File: src/rtl/gshare_ongoru_birimi.sv
// gshare branch direction predictor.
// A table of CTR_W-bit saturating counters is indexed by PC XOR global history
// (MODE 0) or by PC alone (MODE 1). Predictions are issued on the predict port
// and each carries its table index and history checkpoint. Resolved branches
// come back on the update port with those values. A mispredict rebuilds the
// history from the checkpoint plus the real outcome.
//
// Handshake: there is no back-pressure. A request is accepted on every rising
// edge where its valid input is high. o_tahmin_gecerli is a one-cycle
// registered strobe for each accepted predict. o_ongoru_yanlis is a one-cycle
// registered strobe for each mispredicted update.
module gshare_ongoru_birimi #(
    parameter int IDX_W  = 5,
    parameter int HIST_W = 5,
    parameter int CTR_W  = 2,
    parameter int MODE   = 0
) (
    input  logic              i_saat,
    input  logic              i_reset,
    input  logic              i_tahmin_gecerli,
    input  logic [31:0]       i_buyruk_sayaci,
    output logic              o_tahmin_gecerli,
    output logic              o_buyruk_ongoru,
    output logic [IDX_W-1:0]  o_ongoru_indeks,
    output logic [HIST_W-1:0] o_gecmis,
    input  logic              i_guncelle_gecerli,
    input  logic [IDX_W-1:0]  i_guncelle_indeks,
    input  logic [HIST_W-1:0] i_guncelle_gecmis,
    input  logic              i_ongoru,
    input  logic              i_buyruk_atladi,
    output logic              o_ongoru_yanlis,
    output logic [31:0]       o_tahmin_sayisi,
    output logic [31:0]       o_yanlis_sayisi
);

    localparam int DERINLIK = 1 << IDX_W;
    // Weakly not-taken: MSB clear, all lower bits set.
    localparam logic [CTR_W-1:0] ZAYIF_ALMAZ = {1'b0, {(CTR_W-1){1'b1}}};
    localparam logic [CTR_W-1:0] SAYAC_UST   = {CTR_W{1'b1}};

    logic [CTR_W-1:0]  tablo [DERINLIK];
    logic [HIST_W-1:0] ghr;
    logic [HIST_W-1:0] ghr_kaydir;
    logic [HIST_W-1:0] ghr_onar;
    logic [IDX_W-1:0]  pc_idx;
    logic [IDX_W-1:0]  idx;
    logic              tahmin_bit;
    logic              yanlis;
    logic              unused_pc;

    assign pc_idx    = i_buyruk_sayaci[IDX_W+1:2];
    assign unused_pc = ^{i_buyruk_sayaci[31:IDX_W+2], i_buyruk_sayaci[1:0]};

    // Bimodal ignores history for indexing but still keeps the GHR running.
    generate
        if (MODE == 1) begin : g_bimodal
            assign idx = pc_idx;
        end else begin : g_gshare
            assign idx = pc_idx ^ IDX_W'(ghr);
        end
    endgenerate

    assign tahmin_bit = tablo[idx][CTR_W-1];
    assign yanlis     = i_guncelle_gecerli && (i_ongoru != i_buyruk_atladi);

    // A one-bit history has nothing to shift, so it simply becomes the new bit.
    generate
        if (HIST_W == 1) begin : g_gecmis_tek
            assign ghr_kaydir = tahmin_bit;
            assign ghr_onar   = i_buyruk_atladi;
        end else begin : g_gecmis_cok
            assign ghr_kaydir = {ghr[HIST_W-2:0], tahmin_bit};
            assign ghr_onar   = {i_guncelle_gecmis[HIST_W-2:0], i_buyruk_atladi};
        end
    endgenerate

    // Pattern table: only the update port writes it. The predict path reads
    // the value from before the edge, so no bypass is applied.
    always_ff @(posedge i_saat) begin
        if (!i_reset) begin
            for (int i = 0; i < DERINLIK; i++) begin
                tablo[i] <= ZAYIF_ALMAZ;
            end
        end else if (i_guncelle_gecerli) begin
            if (i_buyruk_atladi) begin
                if (tablo[i_guncelle_indeks] != SAYAC_UST) begin
                    tablo[i_guncelle_indeks] <= tablo[i_guncelle_indeks] + 1'b1;
                end
            end else if (tablo[i_guncelle_indeks] != '0) begin
                tablo[i_guncelle_indeks] <= tablo[i_guncelle_indeks] - 1'b1;
            end
        end
    end

    // History and prediction outputs. A mispredict restore wins over the
    // speculative shift, because that predict is on the wrong path.
    always_ff @(posedge i_saat) begin
        if (!i_reset) begin
            ghr              <= '0;
            o_tahmin_gecerli <= 1'b0;
            o_buyruk_ongoru  <= 1'b0;
            o_ongoru_indeks  <= '0;
            o_gecmis         <= '0;
            o_ongoru_yanlis  <= 1'b0;
        end else begin
            o_tahmin_gecerli <= i_tahmin_gecerli;
            o_ongoru_yanlis  <= yanlis;
            if (i_tahmin_gecerli) begin
                o_buyruk_ongoru <= tahmin_bit;
                o_ongoru_indeks <= idx;
                o_gecmis        <= ghr;
            end
            if (yanlis) begin
                ghr <= ghr_onar;
            end else if (i_tahmin_gecerli) begin
                ghr <= ghr_kaydir;
            end
        end
    end

    // Statistics counters stop at all-ones instead of wrapping.
    always_ff @(posedge i_saat) begin
        if (!i_reset) begin
            o_tahmin_sayisi <= '0;
            o_yanlis_sayisi <= '0;
        end else begin
            if (i_tahmin_gecerli && (o_tahmin_sayisi != '1)) begin
                o_tahmin_sayisi <= o_tahmin_sayisi + 32'd1;
            end
            if (yanlis && (o_yanlis_sayisi != '1)) begin
                o_yanlis_sayisi <= o_yanlis_sayisi + 32'd1;
            end
        end
    end

endmodule

File: config.mk
export PLATFORM = asap7
export DESIGN_NAME = gshare_ongoru_birimi
export DESIGN_NICKNAME = d
export VERILOG_FILES = /design/src/rtl/gshare_ongoru_birimi.sv
export SDC_FILE = /design/constraint.sdc
export NUM_CORES = 1
export LEC_CHECK = 0
export BUFFER_PORTS_ARGS = -buffer_cell BUFx2_ASAP7_75t_R
export CAP_MARGIN = 20
export CORE_MARGIN = 1.5
export CORE_UTILIZATION = 54
export CORNER = TC
export CTS_BUF_LIST = BUFx8_ASAP7_75t_R
export DETAILED_ROUTE_END_ITERATION = 12
export PLACE_DENSITY_LB_ADDON = 0.08
export SLEW_MARGIN = 10
export SYNTH_ARGS = -nofsm -noshare
export SYNTH_HDL_FRONTEND = slang
export SYNTH_SLANG_ARGS = --single-unit
File: constraint.sdc
# times in ps, capacitances in fF
create_clock -name i_saat -period 496 [get_ports i_saat]
set_input_delay 49.6 -clock i_saat [delete_from_list [all_inputs] [get_ports i_saat]]
set_output_delay 49.6 -clock i_saat [all_outputs]
set_load 1 [all_outputs]
==> flow_metrics.tcl, run 1 <==
set metrics [dict create \
    clock_skew_ps 5.29 \
    status "finished clean" \
    cp-end-kind "flip-flop" \
    ys.flop_type "DFFHQNx1" \
    die_w_um 17.7 \
    clock_sinks 146 \
    worstSkewPairLatency_ps 65 \
    port_buffers 96 \
    yosysMostFrequentCell "DFFHQNx1" \
    holdCritPathClass "primary input to flip-flop" \
    cts_tree "done" \
    grt_pass1_vias 7488 \
    placed_cells 1103 \
    startpoint_type "flip-flop" \
    synth_warnings 1 \
    cts_post_setup_buffers_inserted 0 \
    clock_path_buffers 2 \
    pre_cts_ws_ps 45.2 \
    numCtsBuffers 17 \
    num_antenna_cells 0 \
    cts_hold_buf 0 \
    seq_area_frac_synth 0.366 \
    syn_avg_cell_area_um2 0.123 \
    setup_viol 0 \
    netlist_area_um2 116 \
    wl_m4_um 193 \
    switchingPower_uw 221 \
    fp.dieArea_um2 313 \
    cp.required_ps 553 \
    min_path_cells 3 \
    fin_crit_sh 0.873 \
    cellPowerDensity_nw_per_um2 5910 \
    worst_ep_arrival_time_ps 490 \
    cts_root_buf "BUFx8" \
    place.gp.congestion 0.548 \
    worst_pin_slew_ps 284 \
    wl_m3_mm 1.11 \
    hold_viol_final 0 \
    syn_inst 948 \
    grt_max_degree 144 \
    internal_power_uw 534 \
    slew_headroom 0.113 \
    holdPathEnd "ghr[4]$_SDFFE_PN0P_" \
    fp.coreArea_um2 209 \
    ant_nets 0 \
    cts-htree-levels 4 \
    rrSetupSlack_ps 63 \
    fmax_mhz 2310 \
    dpl_cell_area_um2 123 \
    grt_overflow 0 \
    leakagePower_uw 0.123 \
    r2r_end "o_tahmin_sayisi[30]$_SDFFE_PN0P_" \
    wl_mm 2.35 \
    async_reset_ff_frac 0 \
    fin_area_um2 128 \
    cts.clk_slew.worst_paths_ps 18 \
    wl_per_cell_um 2.07 \
    rr_worst_depth 8 \
    min_from "i_guncelle_gecmis[3]" \
    drive_gt1_frac 0.331 \
    avgViaCountPerCell 7.41 \
    instances_no_fill 1135 \
    critical_path_class "flip-flop to flip-flop" \
    syn_to_final_growth_pct 9.66 \
    combPwrFrac 0.145 \
    period_needed_ps 433 \
    setup_tns_ps 0 \
    ys_types 32 \
    track_usage 0.0897 \
    clock_power_share 0.377 \
    switching_share 0.293 \
    nets 1064 \
    cts_resized 0 \
    seq_power_share 0.477 \
    drt_iter0_drc 189 \
    ir_worst_vdd_uv 2540 \
    rsz0062_at_grt "false" \
    synth_top_area_cell "DFFHQNx1" \
    p_total_uw 755 \
    synth.top_cell.area_share 0.366 \
    drc_errors 0 \
    synthTopCellsByArea "DFFHQNx1 37%, OA211x2 10%, NAND2x1 7.3%, INVx1 4.7%, AND3x1 4.1%" \
    synth_seq_cells 146 \
    setup_slack_ps 63.0 \
    synth_commonest_cells "146 x DFFHQNx1, 126 x INVx1, 102 x OA211x2, 97 x NAND2x1" \
    vias 8415 \
    drv_slew 0 \
    pin_count 125 \
    firstDrtPassIters 4 \
    die_height_um 17.7 \
    m2_length_um 977 \
    initial_core_util 0.556 \
    placementRows 53 \
    dp_hpwl_mm 1.68 \
    syn-num-nets 996 \
    crit_fanout 7 \
    cap_viol_max_count 0 \
    fill_cells 1156 \
    grt_pass1_wl_mm 3.74 \
    reg2reg_from "o_tahmin_sayisi[0]$_SDFFE_PN0P_" \
]
registers in the layout, indices dropped and copies added (netlist names), 5 cells and up:
| register | flops |
|---|---|
| tablo | 64 |
| o_tahmin_sayisi | 32 |
| ghr | 5 |
| o_yanlis_sayisi | 32 |
| o_gecmis | 5 |
| o_ongoru_indeks | 5 |
worst max-delay path by stage:
stage | start | endpoint | slack, ps | cells past startpoint
2_1_floorplan | o_tahmin_sayisi[0]$_SDFFE_PN0P_ | o_tahmin_sayisi[30]$_SDFFE_PN0P_ | 91 | 9
3_3_place_gp | i_guncelle_indeks[2] | tablo[4][1]$_SDFFCE_PN0P_ | 49 | 10
3_5_place_dp | i_guncelle_indeks[2] | tablo[5][1]$_SDFFCE_PN0P_ | 45 | 10
4_1_cts | o_tahmin_sayisi[0]$_SDFFE_PN0P_ | o_tahmin_sayisi[30]$_SDFFE_PN0P_ | 62 | 8
5_1_grt | o_tahmin_sayisi[0]$_SDFFE_PN0P_ | o_tahmin_sayisi[30]$_SDFFE_PN0P_ | 51 | 8
6_report | o_tahmin_sayisi[0]$_SDFFE_PN0P_ | o_tahmin_sayisi[30]$_SDFFE_PN0P_ | 63 | 8
routing by layer:
layer	global-route usage	vias up	share of wire
M3	0.174	409	0.47
M7	0	-	0
M6	0	0	0
M1	-	3367	-
M4	0.0216	58	0.082
M5	0.0256	0	0.029
M2	0.216	4581	0.42
through the flow:
step	util	hold slack, ps
after floorplan	-	54.6
after global placement	0.588	56.9
after detailed placement	0.588	58.0
after CTS	0.610	22.8
after global routing	0.610	21.5
final	0.610	24.2
cell usage in the layout (no fill, tap or decap), types with 3 or more instances in the layout:
cell / synthesis / layout
OR3x1: 30 / 30
BUFx3: 8 / 6
INVx1: 126 / 126
DFFHQNx1: 146 / 146
AND2x2: 38 / 38
AND4x1: 11 / 11
OAI22x1: 3 / 3
INVx6: 0 / 3
AOI21x1: 38 / 38
AO21x1: 54 / 54
OR5x1: 12 / 12
XNOR2x2: 24 / 24
AO22x1: 13 / 13
INVx3: 0 / 5
INVx5: 0 / 3
BUFx6f: 5 / 5
BUFx8: 0 / 18
OAI21x1: 27 / 27
BUFx2: 43 / 95
OR4x1: 21 / 21
OA21x2: 7 / 7
OR2x2: 22 / 22
AND3x1: 54 / 54
XOR2x2: 6 / 6
NAND2x1: 97 / 97
OA211x2: 102 / 102
NOR2x1: 49 / 49
critical path: stages (launching register included):
cell	delay [ps]
DFFHQNx1	66
OR4x2	60
OR3x1	42
OR5x1	73
OR3x1	49
OR3x1	44
OR4x1	46
XNOR2x1	24
AND2x4	19
final cells by class:
| class | instances | area [um^2] | share of cell area |
|---|---|---|---|
| clock buffers | 18 | 3.15 | 0.0247 |
| inverters | 126 | 5.51 | 0.0432 |
| well taps | 106 | 3.09 | 0.0242 |
| clock inverters | 14 | 1.52 | 0.0119 |
| repair buffers | 106 | 8.18 | 0.0640 |
| multi-input cells | 619 | 63.7 | 0.499 |
| flip-flops and latches | 146 | 42.6 | 0.333 |
cell families after synthesis:
family,Yosys count,share of synthesized area
DFF,146,0.366
AOI/OAI and AO/OA,247,0.237
xor gates and xnor gates,32,0.0443
and+or+nand+nor,340,0.266
buffers and inverters,183,0.0875
power groups by stage:
stage	combinational (uW)	sequential, uW	clock [uW]
3_3_place_gp	110	373	0
5_1_grt	115	360	298
2_1_floorplan	97.3	372	0
3_5_place_dp	110	373	0
6_report	110	360	285
4_1_cts	110	361	288
Note: power is estimated with default switching activity, not from simulation.
==> run 2: changes to the inputs <==
CAP_MARGIN = default   (was 20)
clock period = 380 ps   (was 496 ps; I/O delays follow)
==> flow_metrics.tcl, run 2 (synthesis results as in run 1) <==
set metrics [dict create \
    cpPeakStageDelay_ps 62 \
    placementRows 53 \
    grt_overflow 0 \
    min_path_cells 3 \
    place.gp.congestion 0.556 \
    slew_headroom 0.371 \
    holdPathEnd "ghr[4]$_SDFFE_PN0P_" \
    crit_slowest_cell "DFFHQNx1" \
    fin_crit_sh 0.980 \
    leakagePower_uw 0.140 \
    worstSkewPairLatency_ps 64 \
    cts_tree "done" \
    grt_pass1_vias 7772 \
    holdCritPathClass "primary input to flip-flop" \
    cp-end-kind "flip-flop" \
    finalHoldWorstSlack_ps 14.1 \
    dp_hpwl_mm 1.82 \
    fill_cells 1167 \
    num_antenna_cells 0 \
    status "finished clean" \
    port_buffers 96 \
    ir_worst_vdd_uv 2800 \
    rrSetupSlack_ps 8 \
    wl_per_cell_um 1.99 \
    vias 8721 \
    clock_skew_ps 5.54 \
    cp.required_ps 430 \
    firstDrtPassIters 4 \
    post-route-util 0.649 \
    syn_to_final_growth_pct 16.7 \
    m2_length_mm 1.02 \
    crit_fanout 41 \
    cts_root_buf "BUFx8" \
    fp.coreArea_um2 209 \
    regMostFlops "tablo" \
    rsz0062_at_grt "false" \
    path_cells "NAND2x1 > OA211x2 > AO22x1 > OR4x1 > OR3x1 > OAI22x1 > BUFx10 > OA211x2 > AO21x1" \
    top_regs "tablo (64), o_tahmin_sayisi (32), o_yanlis_sayisi (32)" \
    fp.dieArea_um2 313 \
    drc_errors 0 \
    rr_worst_depth 9 \
    track_usage 0.0935 \
    die_height_um 17.7 \
    pin_count 125 \
    avgViaCountPerCell 7.14 \
    wl_m4_um 217 \
    hold_viol_final 0 \
    wl_mm 2.43 \
    largest_register_ff_count 64 \
    drv_slew 0 \
    worst_ep_arrival_time_ps 422 \
    path_buf_inv 1 \
    crit_family "compound AO/OA/AOI/OAI gates" \
    clock_sinks 146 \
    cellPowerDensity_nw_per_um2 7310 \
    setup_slack_ps 7.78 \
    wl_m3_mm 1.13 \
    r2r_end "tablo[6][1]$_SDFFCE_PN0P_" \
    pre_cts_ws_ps -22.2 \
    grt_max_degree 144 \
    grt_pass1_wl_mm 3.89 \
    initial_core_util 0.556 \
    clock_path_buffers 2 \
    final_common_cell "DFFHQNx1" \
    fmax_mhz 2690 \
    reg2reg_from "tablo[3][1]$_SDFFCE_PN0P_" \
    drive_gt1_frac 0.386 \
    ant_nets 0 \
    cp_common_cell "OA211x2" \
    period_needed_ps 372 \
    final_cell_mix "146 x DFFHQNx1, 126 x INVx1, 102 x OA211x2" \
    setup_viol 0 \
    nets 1152 \
    p_total_uw 994 \
    critical_path_class "flip-flop to flip-flop" \
    startpoint_type "flip-flop" \
    cts_hold_buf 0 \
    worst_pin_slew_ps 201 \
    drt_iter0_drc 232 \
    cts.clk_slew.worst_paths_ps 18 \
    die_w_um 17.7 \
    cts-htree-levels 4 \
    cap_viol_max_count 0 \
    numCtsBuffers 17 \
    min_from "i_guncelle_gecmis[3]" \
]
run 2: changes by cell type in the layout (fill, tap and decap cells not counted), sizes merged:
| cell | previous run | this run |
|---|---|---|
| BUF | 124 | 213 |
| INV | 139 | 137 |
run 2: layer usage:
metal,vias up,global-route usage,share of wire
M1,3542,-,-
M4,59,0.0267,0.089
M3,449,0.176,0.46
M5,0,0.0253,0.028
M7,-,0,0
M6,0,0,0
M2,4671,0.228,0.42
run 2: where the power goes:
group | total (uW) | internal, uW | switching (uW)
registers | 471 | 465 | 5.43
clock network | 365 | 183 | 182
logic | 159 | 65.0 | 93.7
run 2: tightest hold or removal path: stages:
cell	delay (ps)
BUFx2	16
AO21x1	19
AND2x2	18
run 2: final cells by class:
cell class              count  area, um^2  area share
repair buffers            194        16.4       0.121
multi-input cells         619        63.8       0.470
clock buffers              19        3.32      0.0245
flip-flops and latches    146        42.6       0.313
inverters                 126        5.51      0.0405
well taps                 106        3.09      0.0227
clock inverters            12        1.21     0.00890
run 2: per-stage QoR:
stage               TNS, ps  area [um^2]  cells
finish                    0          136   1222
global route              0          136   1222
CTS                       0          136   1219
detailed placement     -757          131   1187
global placement       -662          131   1187
floorplan             -44.7          117    948
run 2: repair_timing:
action	CTS	global route
gates resized for setup	2	0
setup buffers	1	3
setup endpoints to repair	10	8
hold endpoints to repair	0	0
pin swaps	1	5
run 2: worst max-delay path by stage:
stage,cells past startpoint,from,slack (ps),end
global placement,11,i_guncelle_indeks[1],-20,tablo[5][1]$_SDFFCE_PN0P_
detailed placement,11,i_guncelle_indeks[1],-22,tablo[4][1]$_SDFFCE_PN0P_
floorplan,9,o_tahmin_sayisi[0]$_SDFFE_PN0P_,-24,o_tahmin_sayisi[30]$_SDFFE_PN0P_
global route,9,tablo[3][1]$_SDFFCE_PN0P_,0.3,tablo[7][1]$_SDFFCE_PN0P_
finish,9,tablo[3][1]$_SDFFCE_PN0P_,8,tablo[6][1]$_SDFFCE_PN0P_
CTS,8,o_tahmin_sayisi[6]$_SDFFE_PN0P_,0.03,o_tahmin_sayisi[30]$_SDFFE_PN0P_
==> run 3: changes to the inputs <==
PLACE_DENSITY = 0.78   (was default)
PLACE_DENSITY_LB_ADDON = default   (was 0.08)
SKIP_LAST_GASP = 1   (was default)
clock period = 300 ps   (was 380 ps; I/O delays follow)
==> flow_metrics.tcl, run 3 (synthesis results as in run 1) <==
set metrics [dict create \
    cts-htree-levels 4 \
    slew_headroom 0.539 \
    post-route-util 0.723 \
    instances_no_fill 1337 \
    cp-endpoint "o_yanlis_sayisi[17]$_SDFFE_PN0P_" \
    cts_tree "done" \
    cts.clk_slew.worst_paths_ps 19 \
    initial_core_util 0.556 \
    setup_tns_ps -6588 \
    setup_slack_ps -66.5 \
    track_usage 0.107 \
    drt_iter0_drc 209 \
    grt_pass1_wl_mm 4.44 \
    port_buffers 96 \
    drive_gt1_frac 0.471 \
    drv_slew 0 \
    cp.required_ps 360 \
    pin_count 125 \
    worst_ep_arrival_time_ps 426 \
    status "complete, but fails checks" \
    fp.dieArea_um2 313 \
    path_cells "OR5x1 > OR5x1 > OR4x1 > NAND2x2 > OR5x1 > OR2x2 > XNOR2x2 > AND2x2" \
    grt_pass1_vias 8814 \
    die_w_um 17.7 \
    die_height_um 17.7 \
    crit_family "simple AND/OR/NAND/NOR gates" \
    placed_cells 1263 \
    rr_worst_depth 8 \
    largest_register_ff_count 64 \
    setup_viol 128 \
    worst_pin_slew_ps 148 \
    clock_skew_ps 5.51 \
    path_buf_inv 0 \
    startpoint_type "flip-flop" \
    num_antenna_cells 0 \
    cp_common_cell "OR5x1" \
    wl_per_cell_um 2.10 \
    r2r_end "o_yanlis_sayisi[17]$_SDFFE_PN0P_" \
    crit_fanout 4 \
    clock_path_buffers 2 \
    leakagePower_uw 0.170 \
    grt_max_degree 144 \
    rsz0062_at_grt "true" \
    fmax_mhz 2730 \
    syn_to_final_growth_pct 30.0 \
    final_cell_mix "169 x BUFx3, 146 x DFFHQNx1, 126 x INVx1" \
    nets 1266 \
    period_needed_ps 366 \
    worstSkewPairLatency_ps 65 \
    holdCritPathClass "primary input to flip-flop" \
    avgViaCountPerCell 7.24 \
    reg2reg_from "o_yanlis_sayisi[12]$_SDFFE_PN0P_" \
    cp-end-kind "flip-flop" \
    rrSetupSlack_ps -66 \
    ant_nets 0 \
    place.gp.congestion 0.551 \
    dp_hpwl_mm 1.95 \
    critPathLaunch "o_yanlis_sayisi[12]$_SDFFE_PN0P_" \
    fin_crit_sh 1.22 \
    p_total_uw 1360 \
    top_regs "tablo (64), o_tahmin_sayisi (32), o_yanlis_sayisi (32)" \
    hold_viol_final 0 \
    crit_slowest_cell "OR5x1" \
    cap_viol_max_count 0 \
    vias 9675 \
    grt_overflow 0 \
    critical_path_class "flip-flop to flip-flop" \
    violations "setup timing" \
    cts_root_buf "BUFx8" \
    placementRows 53 \
    cpPeakStageDelay_ps 58 \
    critical_path_cell_count 8 \
    final_common_cell "BUFx3" \
    ir_worst_vdd_uv 3250 \
    wl_mm 2.81 \
    firstDrtPassIters 4 \
    cellPowerDensity_nw_per_um2 8960 \
    clock_sinks 146 \
    drc_errors 0 \
    numCtsBuffers 17 \
    fp.coreArea_um2 209 \
    regMostFlops "tablo" \
]
==> run 3: cell count changes in the layout (fill, tap and decap cells not counted), sizes merged <==
cell / previous run / this run
BUF: 213 / 325
CKINVDC: 1 / 2
INV: 137 / 139
==> run 3: worst register-to-register path: stages, from the launching register on <==
cell and delay [ps]:
DFFHQNx1 56, OR5x1 58, OR5x1 55, OR4x1 58, NAND2x2 29, OR5x1 27, OR2x2 24, XNOR2x2 35
AND2x2 19
==> run 3: area by class of cell <==
class / instances / area [um^2]
Sequential cell: 146 / 42.6
Fill cell: 1024 / 58.0
Clock inverter: 15 / 1.97
Clock buffer: 17 / 2.97
Tap cell: 106 / 3.09
Timing Repair Buffer: 308 / 29.7
Inverter: 126 / 5.51
Multi-Input combinational cell: 619 / 65.6
==> run 3: metal layers <==
metal,vias to the layer above,routed length [um],global-route usage
M1,3772,-,-
M2,5186,1050,0.250
M3,652,1400,0.218
M5,0,53,0.0230
M6,0,0,0
M4,65,314,0.0265
M7,-,0,0
==> run 3: worst min-delay path by stage <==
stage                                startpoint                                to  slack [ps]  cells after the start
5_1_grt                    i_guncelle_gecmis[3]               ghr[4]$_SDFFE_PN0P_           1                      3
3_5_place_dp   o_yanlis_sayisi[31]$_SDFFE_PN0P_  o_yanlis_sayisi[31]$_SDFFE_PN0P_          61                      1
4_1_cts                    i_guncelle_gecmis[3]               ghr[4]$_SDFFE_PN0P_           2                      3
6_report                   i_guncelle_gecmis[3]               ghr[4]$_SDFFE_PN0P_           4                      3
3_3_place_gp   o_yanlis_sayisi[31]$_SDFFE_PN0P_  o_yanlis_sayisi[31]$_SDFFE_PN0P_          58                      1
2_1_floorplan                   i_buyruk_atladi               ghr[0]$_SDFFE_PN0P_          49                      1
==> run 3: metrics by stage <==
stage	hold WS, ps	instance area (um^2)	setup WS [ps]
after global routing	1.10	151	-73.6
after floorplan	49.4	120	-103
after detailed placement	60.6	140	-97.2
final	4.33	151	-66.5
after CTS	1.93	151	-63.8
after global placement	57.5	140	-91.7
==> run 3: timing repair <==
action / 4_1_cts / 5_1_grt
setup endpoints to repair: 127 / 129
gates resized for setup: 74 / 13
pin swaps: 69 / 60
setup buffers: 21 / 14
gates cloned: 15 / 0
hold buffers: 0 / 0
==> run 3: report_power, final <==
| group | switching [uW] | total (uW) | internal (uW) |
|---|---|---|---|
| logic | 145 | 280 | 135 |
| clock network | 261 | 484 | 222 |
| registers | 5.46 | 593 | 588 |
